## src/rtl/sdram_cmd_arbiter_if.sv

```systemverilog
// Bundle between the SDRAM command arbiter and its init/refresh/client engines plus the pad-side bus.
// The slave modport is the arbiter's view; the master modport is the engines' and pads' view.
interface sdram_cmd_arbiter_if #(
    parameter int NUM_CH = 4,
    parameter int ADDR_W = 13,
    parameter int BA_W   = 2,
    parameter int DQ_W   = 24
);
    logic                     init_end;
    logic [3:0]               init_cmd;
    logic [ADDR_W-1:0]        init_addr;

    logic                     ref_req;
    logic                     ref_en;
    logic                     ref_end;
    logic [3:0]               ref_cmd;
    logic [ADDR_W-1:0]        ref_addr;

    logic [NUM_CH-1:0]        ch_req;
    logic [NUM_CH-1:0]        ch_en;
    logic [NUM_CH-1:0]        ch_end;
    logic [4*NUM_CH-1:0]      ch_cmd;
    logic [ADDR_W*NUM_CH-1:0] ch_addr;
    logic [BA_W*NUM_CH-1:0]   ch_bank;
    logic [NUM_CH-1:0]        ch_dq_oe;
    logic [DQ_W*NUM_CH-1:0]   ch_dq;

    logic [3:0]               sd_cmd;
    logic [ADDR_W-1:0]        sd_addr;
    logic [BA_W-1:0]          sd_bank;
    logic [DQ_W-1:0]          sd_dq_out;
    logic                     sd_dq_oe;

    logic [2:0]               grant_id;
    logic                     busy;
    logic                     err_timeout;

    modport slave (
        input  init_end, init_cmd, init_addr,
        input  ref_req, ref_end, ref_cmd, ref_addr,
        input  ch_req, ch_end, ch_cmd, ch_addr, ch_bank, ch_dq_oe, ch_dq,
        output ref_en, ch_en,
        output sd_cmd, sd_addr, sd_bank, sd_dq_out, sd_dq_oe,
        output grant_id, busy, err_timeout
    );

    modport master (
        output init_end, init_cmd, init_addr,
        output ref_req, ref_end, ref_cmd, ref_addr,
        output ch_req, ch_end, ch_cmd, ch_addr, ch_bank, ch_dq_oe, ch_dq,
        input  ref_en, ch_en,
        input  sd_cmd, sd_addr, sd_bank, sd_dq_out, sd_dq_oe,
        input  grant_id, busy, err_timeout
    );
endinterface

```

## src/rtl/sdram_cmd_arbiter.sv

```systemverilog
// SDRAM command/bus arbiter: muxes init, auto-refresh and NUM_CH burst engines onto one SDRAM bus.
// Refresh always wins; clients are served fixed-priority or round-robin, guarded by a watchdog.
module sdram_cmd_arbiter #(
    parameter int NUM_CH  = 4,
    parameter int ADDR_W  = 13,
    parameter int BA_W    = 2,
    parameter int DQ_W    = 24,
    parameter int RR_EN   = 1,
    parameter int TIMEOUT = 1023
) (
    input  logic                 sclk,
    input  logic                 s_rst_n,
    sdram_cmd_arbiter_if.slave   bus
);

    typedef enum logic [1:0] {
        IDLE   = 2'd0,
        ARBIT  = 2'd1,
        AREF   = 2'd2,
        ACCESS = 2'd3
    } state_t;

    localparam logic [3:0] CMD_NOP = 4'b0111;
    localparam int         TMR_W   = (TIMEOUT < 2) ? 1 : $clog2(TIMEOUT);

    state_t             state, next_state;
    logic               ref_en, ref_en_nxt;
    logic [NUM_CH-1:0]  ch_en, ch_en_nxt;
    logic [2:0]         grant_id, grant_nxt;
    logic [2:0]         rr_ptr, rr_ptr_nxt;
    logic [TMR_W-1:0]   timer;
    logic               err_timeout;
    logic               timeout_hit;
    logic               wd_expire;

    logic               win_found;
    logic [2:0]         win_idx;
    logic [2:0]         cand;

    logic [3:0]         sel_cmd;
    logic [ADDR_W-1:0]  sel_addr;
    logic [BA_W-1:0]    sel_bank;
    logic [DQ_W-1:0]    sel_dq;
    logic               sel_dq_oe;
    logic               sel_end;

    // Candidate at search position k: rr_ptr+1+k wrapped into 0..NUM_CH-1.
    function automatic logic [2:0] rr_index(input logic [2:0] ptr, input int k);
        int sum;
        sum = int'(ptr) + 1 + k;
        if (sum >= NUM_CH) sum = sum - NUM_CH;
        return 3'(sum);
    endfunction

    // Winner search; the candidate order alone distinguishes round-robin from fixed priority.
    always_comb begin
        win_found = 1'b0;
        win_idx   = '0;
        cand      = '0;
        for (int k = 0; k < NUM_CH; k++) begin
            cand = (RR_EN != 0) ? rr_index(rr_ptr, k) : 3'(k);
            for (int j = 0; j < NUM_CH; j++) begin
                if (!win_found && cand == 3'(j) && bus.ch_req[j]) begin
                    win_found = 1'b1;
                    win_idx   = cand;
                end
            end
        end
    end

    // Granted-channel slice, selected with constant indices so grant_id width never matters.
    always_comb begin
        sel_cmd   = '0;
        sel_addr  = '0;
        sel_bank  = '0;
        sel_dq    = '0;
        sel_dq_oe = 1'b0;
        sel_end   = 1'b0;
        for (int i = 0; i < NUM_CH; i++) begin
            if (grant_id == 3'(i)) begin
                sel_cmd   = bus.ch_cmd[4*i +: 4];
                sel_addr  = bus.ch_addr[ADDR_W*i +: ADDR_W];
                sel_bank  = bus.ch_bank[BA_W*i +: BA_W];
                sel_dq    = bus.ch_dq[DQ_W*i +: DQ_W];
                sel_dq_oe = bus.ch_dq_oe[i];
                sel_end   = bus.ch_end[i];
            end
        end
    end

    // The forcing edge is the one on which the timer would reach TIMEOUT,
    // so an engine that never ends holds the bus for exactly TIMEOUT cycles.
    assign wd_expire = (TIMEOUT != 0) && (timer == TMR_W'(TIMEOUT - 1));

    always_comb begin
        // NOTE: every output of this block gets a default first so no path infers a latch.
        next_state  = state;
        ref_en_nxt  = 1'b0;
        ch_en_nxt   = '0;
        grant_nxt   = grant_id;
        rr_ptr_nxt  = rr_ptr;
        timeout_hit = 1'b0;
        unique case (state)
            IDLE: begin
                if (bus.init_end) next_state = ARBIT;
            end
            ARBIT: begin
                if (bus.ref_req) begin
                    ref_en_nxt = 1'b1;
                    next_state = AREF;
                end else if (win_found) begin
                    ch_en_nxt  = NUM_CH'(1) << win_idx;
                    grant_nxt  = win_idx;
                    rr_ptr_nxt = win_idx;
                    next_state = ACCESS;
                end
            end
            AREF: begin
                if (bus.ref_end) begin
                    next_state = ARBIT;
                end else if (wd_expire) begin
                    next_state  = ARBIT;
                    timeout_hit = 1'b1;
                end
            end
            ACCESS: begin
                // A real end pulse in the expiry cycle wins over the watchdog.
                if (sel_end) begin
                    next_state = ARBIT;
                end else if (wd_expire) begin
                    next_state  = ARBIT;
                    timeout_hit = 1'b1;
                end
            end
            default: next_state = IDLE;
        endcase
    end

    // NOTE: sequential state uses non-blocking assignments so every register samples pre-edge values.
    always_ff @(posedge sclk or negedge s_rst_n) begin
        if (!s_rst_n) begin
            state       <= IDLE;
            ref_en      <= 1'b0;
            ch_en       <= '0;
            grant_id    <= '0;
            rr_ptr      <= 3'(NUM_CH - 1);
            timer       <= '0;
            err_timeout <= 1'b0;
        end else begin
            state       <= next_state;
            ref_en      <= ref_en_nxt;
            ch_en       <= ch_en_nxt;
            grant_id    <= grant_nxt;
            rr_ptr      <= rr_ptr_nxt;
            timer       <= ((state == AREF || state == ACCESS) && next_state == state)
                           ? timer + 1'b1 : '0;
            err_timeout <= err_timeout | timeout_hit;
        end
    end

    always_comb begin
        bus.sd_cmd    = CMD_NOP;
        bus.sd_addr   = '0;
        bus.sd_bank   = '0;
        bus.sd_dq_out = '0;
        bus.sd_dq_oe  = 1'b0;
        unique case (state)
            IDLE: begin
                bus.sd_cmd  = bus.init_cmd;
                bus.sd_addr = bus.init_addr;
            end
            AREF: begin
                bus.sd_cmd  = bus.ref_cmd;
                bus.sd_addr = bus.ref_addr;
            end
            ACCESS: begin
                bus.sd_cmd    = sel_cmd;
                bus.sd_addr   = sel_addr;
                bus.sd_bank   = sel_bank;
                bus.sd_dq_out = sel_dq;
                bus.sd_dq_oe  = sel_dq_oe;
            end
            default: ;
        endcase
    end

    assign bus.ref_en      = ref_en;
    assign bus.ch_en       = ch_en;
    assign bus.grant_id    = grant_id;
    assign bus.busy        = (state == AREF) || (state == ACCESS);
    assign bus.err_timeout = err_timeout;

endmodule

```

## src/flat_wrapper.sv

```systemverilog
// flat-port wrapper written by rule: the top's interface ports become plain ports
module sdram_cmd_arbiter_flat 
#(
    parameter int NUM_CH  = 4,
    parameter int ADDR_W  = 13,
    parameter int BA_W    = 2,
    parameter int DQ_W    = 24,
    parameter int RR_EN   = 1,
    parameter int TIMEOUT = 1023
)
  (sclk, s_rst_n, bus_init_end, bus_init_cmd, bus_init_addr, bus_ref_req, bus_ref_end, bus_ref_cmd, bus_ref_addr, bus_ch_req, bus_ch_end, bus_ch_cmd, bus_ch_addr, bus_ch_bank, bus_ch_dq_oe, bus_ch_dq, bus_ref_en, bus_ch_en, bus_sd_cmd, bus_sd_addr, bus_sd_bank, bus_sd_dq_out, bus_sd_dq_oe, bus_grant_id, bus_busy, bus_err_timeout);
  sdram_cmd_arbiter_if #(.NUM_CH(NUM_CH), .ADDR_W(ADDR_W), .BA_W(BA_W), .DQ_W(DQ_W)) bus_i ();
  input  logic sclk;
  input  logic s_rst_n;
  input wire logic [$bits(bus_i.init_end)-1:0] bus_init_end;
  input wire logic [$bits(bus_i.init_cmd)-1:0] bus_init_cmd;
  input wire logic [$bits(bus_i.init_addr)-1:0] bus_init_addr;
  input wire logic [$bits(bus_i.ref_req)-1:0] bus_ref_req;
  input wire logic [$bits(bus_i.ref_end)-1:0] bus_ref_end;
  input wire logic [$bits(bus_i.ref_cmd)-1:0] bus_ref_cmd;
  input wire logic [$bits(bus_i.ref_addr)-1:0] bus_ref_addr;
  input wire logic [$bits(bus_i.ch_req)-1:0] bus_ch_req;
  input wire logic [$bits(bus_i.ch_end)-1:0] bus_ch_end;
  input wire logic [$bits(bus_i.ch_cmd)-1:0] bus_ch_cmd;
  input wire logic [$bits(bus_i.ch_addr)-1:0] bus_ch_addr;
  input wire logic [$bits(bus_i.ch_bank)-1:0] bus_ch_bank;
  input wire logic [$bits(bus_i.ch_dq_oe)-1:0] bus_ch_dq_oe;
  input wire logic [$bits(bus_i.ch_dq)-1:0] bus_ch_dq;
  output wire logic [$bits(bus_i.ref_en)-1:0] bus_ref_en;
  output wire logic [$bits(bus_i.ch_en)-1:0] bus_ch_en;
  output wire logic [$bits(bus_i.sd_cmd)-1:0] bus_sd_cmd;
  output wire logic [$bits(bus_i.sd_addr)-1:0] bus_sd_addr;
  output wire logic [$bits(bus_i.sd_bank)-1:0] bus_sd_bank;
  output wire logic [$bits(bus_i.sd_dq_out)-1:0] bus_sd_dq_out;
  output wire logic [$bits(bus_i.sd_dq_oe)-1:0] bus_sd_dq_oe;
  output wire logic [$bits(bus_i.grant_id)-1:0] bus_grant_id;
  output wire logic [$bits(bus_i.busy)-1:0] bus_busy;
  output wire logic [$bits(bus_i.err_timeout)-1:0] bus_err_timeout;
  assign bus_i.init_end = bus_init_end;
  assign bus_i.init_cmd = bus_init_cmd;
  assign bus_i.init_addr = bus_init_addr;
  assign bus_i.ref_req = bus_ref_req;
  assign bus_i.ref_end = bus_ref_end;
  assign bus_i.ref_cmd = bus_ref_cmd;
  assign bus_i.ref_addr = bus_ref_addr;
  assign bus_i.ch_req = bus_ch_req;
  assign bus_i.ch_end = bus_ch_end;
  assign bus_i.ch_cmd = bus_ch_cmd;
  assign bus_i.ch_addr = bus_ch_addr;
  assign bus_i.ch_bank = bus_ch_bank;
  assign bus_i.ch_dq_oe = bus_ch_dq_oe;
  assign bus_i.ch_dq = bus_ch_dq;
  assign bus_ref_en = bus_i.ref_en;
  assign bus_ch_en = bus_i.ch_en;
  assign bus_sd_cmd = bus_i.sd_cmd;
  assign bus_sd_addr = bus_i.sd_addr;
  assign bus_sd_bank = bus_i.sd_bank;
  assign bus_sd_dq_out = bus_i.sd_dq_out;
  assign bus_sd_dq_oe = bus_i.sd_dq_oe;
  assign bus_grant_id = bus_i.grant_id;
  assign bus_busy = bus_i.busy;
  assign bus_err_timeout = bus_i.err_timeout;
  sdram_cmd_arbiter #(.NUM_CH(NUM_CH), .ADDR_W(ADDR_W), .BA_W(BA_W), .DQ_W(DQ_W), .RR_EN(RR_EN), .TIMEOUT(TIMEOUT)) u_core (.sclk(sclk), .s_rst_n(s_rst_n), .bus(bus_i));
endmodule
```

## config.mk

```make
export PLATFORM = ihp-sg13g2
export DESIGN_NAME = sdram_cmd_arbiter_flat
export DESIGN_NICKNAME = d
export VERILOG_FILES = /design/src/rtl/sdram_cmd_arbiter_if.sv /design/src/rtl/sdram_cmd_arbiter.sv /design/src/flat_wrapper.sv
export SDC_FILE = /design/constraint.sdc
export NUM_CORES = 1
export LEC_CHECK = 0
export BUFFER_PORTS_ARGS = -buffer_cell sg13g2_buf_2
export CORE_ASPECT_RATIO = 0.7
export CORE_MARGIN = 20
export CORE_UTILIZATION = 45
export CTS_BUF_LIST = sg13g2_buf_16
export DETAILED_ROUTE_END_ITERATION = 16
export PLACE_DENSITY = 0.9
export SYNTH_ARGS = -nofsm -noshare
export SYNTH_HDL_FRONTEND = slang
export SYNTH_SLANG_ARGS = --single-unit
```

## constraint.sdc

```tcl
create_clock -name sclk -period 1.45 [get_ports sclk]
set_input_delay 0 -clock sclk [delete_from_list [all_inputs] [get_ports sclk]]
set_output_delay 0 -clock sclk [all_outputs]
set_load 0.02 [all_outputs]
```

Word level (Yosys, flattened, before mapping)

Cells that the tools add are included.

Memories: 0
Word-level logic and storage cells: 180
Bits of input ports: 223
ROM bits: 0
RAM bits: 0
Bits in registers: 24
Latch bits: 0
Output and inout port bits: 54

Shifts and indexed selects: 1
Bitwise gates (word level): 2
Mux-type cells: 82
Magnitude comparators: 4
$add $sub $neg: 9
Divide/modulo/power cells: 0
Eq/ne operators: 20
Reduce and logical (&&, ||, !) cells: 55
Multiply operators: 0

Operators by type and width:

| kind                                                                    | number |
|---|---|
| 24-bit two-way mux                                                      | 5 |
| 32-bit by 4-bit >= comparator with 1-bit output (second input constant) | 3 |
| 3-bit two-way mux                                                       | 20 |
| 13-bit two-way mux                                                      | 4 |
| 13-bit one-hot mux with 3 select lines                                  | 1 |
| 1-bit logical AND                                                       | 32 |
| 3-bit by 2-bit == test with 1-bit output (second input constant)        | 10 |
| 1-bit two-way mux                                                       | 30 |
| 4-bit two-way mux                                                       | 7 |
| 2-bit two-way mux                                                       | 11 |
| 3-bit by 1-bit == test with 1-bit output (second input constant)        | 5 |
| 1-bit logical NOT                                                       | 15 |
| 3-bit logical NOT                                                       | 5 |
| 4-bit one-hot mux with 3 select lines                                   | 1 |
| 3-bit subtractor (second input constant)                                | 4 |
| 10-bit by 1-bit adder with 10-bit output (second input constant)        | 1 |
| 4-bit by 2-bit adder with 5-bit output (second input constant)          | 2 |
| 10-bit == test (second input constant)                                  | 1 |
| 10-bit two-way mux                                                      | 1 |
| 2-bit one-hot mux with 4 select lines                                   | 1 |
| 4-bit by 1-bit adder with 5-bit output (second input constant)          | 1 |
| 3-bit by 1-bit adder with 4-bit output (second input constant)          | 1 |
| 2-bit == test (second input constant)                                   | 2 |
| 4-bit by 3-bit >= comparator with 1-bit output (second input constant)  | 1 |
| other kinds (9)                                                         | 9 |

Logic depth before layout (Yosys ltp)

Gate-level depths: netlist of run 1.

Word-level depth: 72
Mapped depth: 6
Depth with buffers taken out: 4

Worst setup path after synthesis of run 1

OpenSTA, ideal clock, no wires.

Path kind: reg-to-reg
From: register u_core.grant_id[0] (netlist: u_core.bus.grant_id[0])
To: register u_core.timer[4]
Library setup time: 0.122 ns
Buffers on the path: 2
Cell stages (with the launch flop): 7
Clock period less this slack: 1.065 ns
Data arrival time: 0.944 ns
Data required time: 1.328 ns
Slack: 0.385 ns
Cells stage by stage: dfrbpq_1 buf_4 mux4_1 nand2_1 nand3b_1 buf_8 nor2_1

Longest elaborated chain between the ends: 10

RTL lines:

| element                                 | line                     | RTL |
|---|---|---|
| start: declaration                      | sdram_cmd_arbiter.sv:29  | `logic [2:0] grant_id, grant_nxt;` |
| start signal: assignment                | sdram_cmd_arbiter.sv:153 | `grant_id <= grant_nxt;` |
| 3-bit logical NOT                       | sdram_cmd_arbiter.sv:80  | `if (grant_id == 3'(i)) begin` |
| 1-bit two-way mux (3 in series)         | sdram_cmd_arbiter.sv:80  |  |
| 1-bit two-way mux *                     | sdram_cmd_arbiter.sv:80  |  |
| 2-bit two-way mux *                     | sdram_cmd_arbiter.sv:128 | `if (sel_end) begin` |
| 2-bit one-hot mux with 4 select lines * | sdram_cmd_arbiter.sv:103 | `unique case (state)` |
| 2-bit == test *                         | sdram_cmd_arbiter.sv:155 | `timer <= ((state == AREF \|\| state == ACCESS) && next_state == state)` |
| 1-bit logical AND *                     | sdram_cmd_arbiter.sv:155 |  |
| 10-bit two-way mux *                    | sdram_cmd_arbiter.sv:156 | `? timer + 1'b1 : '0;` |
| end signal: assignment                  | sdram_cmd_arbiter.sv:155 |  |
| end: declaration                        | sdram_cmd_arbiter.sv:31  | `logic [TMR_W-1:0] timer;` |

Every way passes the cells marked *; elsewhere a longest branch is shown, timed or not.
A chain may end at the register's enable or synchronous reset.

Worst setup path in the final report of run 1

From: register u_core.grant_id[0] (netlist: u_core.bus.grant_id[0])
To: output port bus_sd_dq_out[15]

Longest elaborated chain between the ends: 6

RTL lines:

| element                          | line                     | RTL |
|---|---|---|
| 3-bit logical NOT                | sdram_cmd_arbiter.sv:80  |  |
| 24-bit two-way mux (3 in series) | sdram_cmd_arbiter.sv:80  |  |
| 24-bit two-way mux *             | sdram_cmd_arbiter.sv:80  |  |
| 24-bit two-way mux *             | sdram_cmd_arbiter.sv:167 | `unique case (state)` |
| end: declaration                 | flat_wrapper.sv:34       | `output wire logic [$bits(bus_i.sd_dq_out)-1:0] bus_sd_dq_out;` |

Marked as above.

==> results.sh, run 1 <==
export IMPL_start_kind="flip-flop"
export IMPL_ys_seq_elements=22
export IMPL_routed_wl_mm=20.8
export IMPL_yosys_warnings=1
export IMPL_fin_skew_ns=0.000313
export IMPL_syn_to_final_growth_pct=55.4
export IMPL_p_int_mw=3.75
export IMPL_routedLengthmetal2_mm=10.3
export IMPL_cp_arrival_ns=1.38
export IMPL_firstDrtPassIters=4
export IMPL_cp_cell_sequence="buf_1 > buf_1 > buf_2 > mux4_1 > nor2b_1 > buf_2"
export IMPL_clockRootBuffer="buf_16"
export IMPL_rsz0062_at_grt="no"
export IMPL_final_cell_count_no_fill=583
export IMPL_whs_path_depth=3
export IMPL_postPlaceCellArea_sq_um=7400
export IMPL_setup_tns_ns=0
export IMPL_drtIter0Drc=283
export IMPL_synth_area_top_cells="mux4_1 35%, dfrbpq_1 22%, a21oi_1 6.6%"
export IMPL_wl_metal3_mm=9.39
export IMPL_h_tree_depth=2
export IMPL_clockPowerShare_pct=11.4
export IMPL_min_from="bus_ref_req"
export IMPL_r2r_end="u_core.timer[2]"
export IMPL_grt_remaining_overflow=0
export IMPL_fin_area_sq_um=7640
export IMPL_cp_max_fo=8
export IMPL_ant_nets=0
export IMPL_drv_cap=0
export IMPL_period_minus_slack_ns=1.38
export IMPL_setup_viol=0
export IMPL_drive_gt1_share_pct=49.9
export IMPL_grt_total_usage_pct=12.8
export IMPL_combPwrFrac_pct=70.2
export IMPL_ios=277
export IMPL_p_sw_share_pct=38.2
export IMPL_hold_viol_final=0
export IMPL_clock_sinks=22
export IMPL_setup_worst_path_class="flip-flop to output pin"
export IMPL_dp_hpwl_mm=18.8
export IMPL_wl_per_cell_um=35.7
export IMPL_r2r_start="u_core.timer[1]"
export IMPL_grt_pass1_vias=3499
export IMPL_finalCritPeriodShare_pct=94.9
export IMPL_holdPathEnd="u_core.bus.ref_en"
export IMPL_leakage_nw=236
export IMPL_num_vias=3496
export IMPL_max_clock_path_buffers=2
export IMPL_die_area_sq_um=21000
export IMPL_syn_num_nets=519
export IMPL_p_sw_mw=2.31
export IMPL_fillers=467
export IMPL_drc=0
export IMPL_die_y_um=127
export IMPL_ir_drop_mv=8.39
export IMPL_yosysTopAreaCellShare_pct=34.9
export IMPL_tap_cells=0
export IMPL_synth_cell_types=32
export IMPL_fin_nets=806
export IMPL_dp_cells=576
export IMPL_diodes=0
export IMPL_vias_per_cell=6.00
export IMPL_postSynthCellCount=296
export IMPL_grt_pass1_wl_mm=28.6
export IMPL_cts_tree="done"
export IMPL_routed_wl_metal4_mm=1.14
export IMPL_postCtsSetupRepairBufs=0
export IMPL_yosysSeqAreaShare_pct=21.9
export IMPL_clock_latency_ns=0.13
export IMPL_worstMarginPinSlew_ns=0.292
export IMPL_core_sq_um=10300
export IMPL_ff2ff_path_depth=5
export IMPL_slew_headroom_pct=88.4
export IMPL_cts_made_buffers=5
export IMPL_clk_pin_slew_ns=0.02
export IMPL_report_final_slew_viol_count=0
export IMPL_fmax_mhz=727
export IMPL_die_w_um=165
export IMPL_antenna_found_initial=0
export IMPL_initial_utilization_pct=47.6
export IMPL_place_congestion=0.702
export IMPL_syn_avg_cell_area_sq_um=16.6
export IMPL_status="completed"
export IMPL_grt_max_degree=9
export IMPL_layout_common_cells="280 x buf_2, 45 x mux4_1, 36 x a21oi_1"
export IMPL_rows=22
export IMPL_reg2reg_slack_ns=0.27
export IMPL_cp_slowest_cell="dfrbpq_1"
export IMPL_whs_ns=0.0590
export IMPL_hold_path_class="input port to flip-flop"
export IMPL_syn_area_sq_um=4920
export IMPL_synth_top_area_cell="mux4_1"
export IMPL_slowest_delay_ns=0.25
export IMPL_io_buffers=275
export IMPL_fanout_violations=0
export IMPL_crit_required_ns=1.45
export IMPL_seqPwrFrac_pct=18.4
export IMPL_final_common_cell="buf_2"
export IMPL_powerDensity_nw_per_um2=793
export IMPL_cp_end_kind="output pin"
registers in the layout, indices dropped and copies added (netlist names):
register                cells
u_core.bus.err_timeout      1
u_core.bus.grant_id         2
u_core.bus.ch_en            4
u_core.timer               10
u_core.state                2
u_core.rr_ptr               2
u_core.bus.ref_en           1
worst max-delay path: cells and delay by family, from the launching register on:
| kind | cells | cell delay, ns |
|---|---|---|
| AND/OR/NAND/NOR | 1 | 0.13 |
| buffers and inverters | 4 | 0.73 |
| multiplexers | 1 | 0.13 |
| flip-flops | 1 | 0.25 |
per-layer routing:
| metal | part of all wire, % | up-vias | GRT usage, % |
|---|---|---|---|
| Metal5 | 0 | - | 0 |
| Metal4 | 5.5 | 0 | 0.879 |
| Metal3 | 45 | 162 | 19.8 |
| Metal2 | 49 | 1616 | 31.9 |
| Metal1 | - | 1718 | - |
power groups by stage:
stage | sequential, mW | combinational (mW) | clock, mW
2_1_floorplan | 1.07 | 3.04 | 0
3_3_place_gp | 1.12 | 4.08 | 0
3_5_place_dp | 1.12 | 4.22 | 0
4_1_cts | 1.12 | 4.23 | 0.702
5_1_grt | 1.13 | 4.47 | 0.721
6_report | 1.11 | 4.26 | 0.692
synthesized netlist by cell type (all sizes together):
library cell  instances
a21o                  1
a21oi                36
a221oi                1
a22oi                 2
and2                  4
and3                  2
and4                  1
buf                  29
dfrbpq               22
inv                  19
mux2                  2
mux4                 45
nand2                11
nand2b               26
nand3                 4
nand3b                4
nand4                 5
nor2                 16
nor2b                32
nor3                  6
nor4                  3
o21ai                16
or2                   1
tielo                 1
xnor2                 1
xor2                  6
worst max path at each step:
| stage | startpoint | to | slack [ns] |
|---|---|---|---|
| 2_1_floorplan | u_core.bus.grant_id[0] | u_core.timer[4] | 0.38 |
| 3_3_place_gp | u_core.bus.grant_id[0] | bus_sd_dq_out[16] | 0.26 |
| 3_5_place_dp | u_core.bus.grant_id[0] | bus_sd_dq_out[15] | 0.14 |
| 4_1_cts | u_core.bus.grant_id[0] | bus_sd_dq_out[15] | 0.07 |
| 5_1_grt | u_core.bus.grant_id[0] | bus_sd_dq_out[20] | 0.007 |
| 6_report | u_core.bus.grant_id[0] | bus_sd_dq_out[15] | 0.07 |
logic make-up after synthesis:
| family | share of synthesized area, % |
|---|---|
| AOI/OAI and AO/OA | 10.6 |
| xor gates and xnor gates | 2.07 |
| buffers and inverters | 8.12 |
| DFF | 21.9 |
| muxes | 35.6 |
| other | 0.148 |
| and+or+nand+nor | 21.6 |
final cells by class:
class	instances	area, sq um	area share [%]
tie cells	1	7.26	0.0950
clock inverters	2	10.9	0.142
repair buffers	309	2780	36.4
inverters	19	103	1.35
multi-input cells	225	3430	44.9
clock buffers	5	227	2.97
flip-flops and latches	22	1080	14.1
per-stage QoR:
stage	power [mW]	utilization [%]	setup slack [ns]
detailed placement	5.34	71.6	0.138
global route	6.32	73.9	0.00719
CTS	6.05	73.9	0.0689
floorplan	4.11	-	0.385
global placement	5.20	71.6	0.259
finish	6.06	73.9	0.0739
what timing repair did:
item | CTS | global route
pin swaps | 0 | 0
hold buffers | 0 | 0
endpoints found under the setup margin | 3 | 1
resized for setup | 1 | 1
(Power assumes the default switching activity.)
==> run 2: changes to the inputs <==
--- a/config.mk
+++ b/config.mk
@@ -7,11 +7,11 @@
 export LEC_CHECK = 0
 export BUFFER_PORTS_ARGS = -buffer_cell sg13g2_buf_2
 export CORE_ASPECT_RATIO = 0.7
-export CORE_MARGIN = 20
-export CORE_UTILIZATION = 45
+export CORE_MARGIN = 18
+export CORE_UTILIZATION = 40
 export CTS_BUF_LIST = sg13g2_buf_16
 export DETAILED_ROUTE_END_ITERATION = 16
-export PLACE_DENSITY = 0.9
+export PLACE_DENSITY = 0.81
 export SYNTH_ARGS = -nofsm -noshare
 export SYNTH_HDL_FRONTEND = slang
 export SYNTH_SLANG_ARGS = --single-unit
==> results.sh, run 2 (synthesis gave the netlist of run 1 again) <==
export IMPL_power_total_mw=5.98
export IMPL_syn_to_final_growth_pct=55.4
export IMPL_leakage_nw=332
export IMPL_fanout_violations=0
export IMPL_diodes=0
export IMPL_ir_drop_mv=10.5
export IMPL_cp_max_fo=8
export IMPL_slowest_delay_ns=0.27
export IMPL_cp_cell_sequence="buf_1 > buf_1 > mux4_1 > nor2b_1 > buf_2"
export IMPL_rsz0062_at_grt="no"
export IMPL_wl_per_cell_um=32.9
export IMPL_grt_max_degree=9
export IMPL_firstDrtPassIters=4
export IMPL_core_sq_um=12000
export IMPL_vias_per_cell=5.68
export IMPL_clockRootBuffer="buf_16"
export IMPL_whs_ns=0.0700
export IMPL_r2r_start="u_core.timer[1]"
export IMPL_fin_nets=809
export IMPL_status="completed"
export IMPL_worstMarginPinSlew_ns=0.334
export IMPL_grt_pass1_vias=3635
export IMPL_drc=0
export IMPL_hold_path_class="input port to async pin"
export IMPL_final_cell_count_no_fill=586
export IMPL_final_util_pct=63.8
export IMPL_h_tree_depth=2
export IMPL_largest_reg_flops=10
export IMPL_num_vias=3330
export IMPL_cp_end_kind="output pin"
export IMPL_fin_skew_ns=0.00117
export IMPL_cp_arrival_ns=1.27
export IMPL_crit_top_cell="buf_1"
export IMPL_ant_nets=0
export IMPL_clk_pin_slew_ns=0.02
export IMPL_cts_made_buffers=5
export IMPL_period_minus_slack_ns=1.27
export IMPL_die_area_sq_um=21700
export IMPL_rows=24
export IMPL_hold_viol_final=0
export IMPL_final_common_cell="buf_2"
export IMPL_top_register="u_core.timer"
export IMPL_cp_top_family="buffers and inverters"
export IMPL_antenna_found_initial=0
export IMPL_dp_hpwl_mm=17.2
export IMPL_die_y_um=129
export IMPL_place_congestion=0.693
export IMPL_drv_cap=0
export IMPL_io_buffers=275
export IMPL_start_kind="flip-flop"
export IMPL_max_clock_path_buffers=2
export IMPL_postCtsSetupRepairBufs=0
export IMPL_setup_worst_path_class="flip-flop to output pin"
export IMPL_cts_tree="done"
export IMPL_setup_viol=0
export IMPL_slew_headroom_pct=86.7
export IMPL_report_final_slew_viol_count=0
export IMPL_finalCritPeriodShare_pct=87.5
export IMPL_initial_utilization_pct=41.1
export IMPL_clock_latency_ns=0.13
export IMPL_tap_cells=0
export IMPL_powerDensity_nw_per_um2=783
export IMPL_startpoint="u_core.bus.grant_id[0]"
export IMPL_clock_sinks=22
export IMPL_grt_total_usage_pct=11.7
export IMPL_dp_cells=579
export IMPL_grt_remaining_overflow=0
export IMPL_cp_buffers_inverters=3
export IMPL_drtIter0Drc=228
export IMPL_ios=277
export IMPL_layout_common_cells="282 x buf_2, 45 x mux4_1, 36 x a21oi_1"
export IMPL_top_regs="u_core.timer (10), u_core.bus.ch_en (4)"
export IMPL_die_w_um=169
export IMPL_drive_gt1_share_pct=49.7
export IMPL_cts_resized=0
export IMPL_fmax_mhz=788
export IMPL_crit_required_ns=1.45
export IMPL_setup_tns_ns=0
export IMPL_hold_buffers=0
export IMPL_cp_slowest_cell="buf_1"
export IMPL_routed_wl_mm=19.3
export IMPL_grt_pass1_wl_mm=27.8
==> run 2: cell count changes in the layout (fill, tap and decap cells not counted) <==
cell,before,now
buf_4,2,1
buf_8,1,0
buf_1,26,29
buf_2,280,282
==> run 2: path summary, 6_finish.rpt <==
check | endpoint | slack (ns) | depth (start not counted)
hold / removal | u_core.timer[7] | 0.07 | 1
hold reg to reg | u_core.bus.err_timeout | 0.29 | 1
max in group asynchronous | u_core.rr_ptr[0] | 0.91 | 3
setup reg to reg | u_core.state[1] | 0.30 | 5
min in group sclk | u_core.bus.ref_en | 0.07 | 3
setup / recovery | bus_sd_dq_out[9] | 0.18 | 5
==> run 2: power by group <==
group / internal [mW] / switching (mW) / total [mW]
Clock: 0.506 / 0.188 / 0.694
Combinational: 2.23 / 1.95 / 4.19
Sequential: 0.999 / 0.104 / 1.10
==> run 2: worst register-to-register path, stage delays in order (launching register included) <==
cell      delay (ns)
dfrbpq_1        0.23
nand4_1         0.22
nor4_2          0.21
nand3b_1        0.12
buf_1           0.16
o21ai_1         0.08
==> run 2: stage by stage <==
step	cell area, sq um	setup slack, ns
floorplan	4920	0.385
global placement	7400	0.361
detailed placement	7400	0.291
CTS	7640	0.173
global route	7640	0.0691
finish	7640	0.182
==> run 2: metal layers <==
metal	part of all wire [%]	global-route usage [%]	routed length, um
Metal3	47	19.2	9090
Metal2	50	29.1	9650
Metal4	2.9	0.0663	563
Metal5	0	0	0
==> run 2: layout make-up <==
| cell class | instances | area [sq um] |
|---|---|---|
| fill | 622 | 4330 |
| multi-input combinational | 225 | 3430 |
| timing repair buffer | 312 | 2780 |
| sequential | 22 | 1080 |
| clock buffer | 5 | 227 |
| inverter | 19 | 103 |
| clock inverter | 2 | 10.9 |
| tie | 1 | 7.26 |
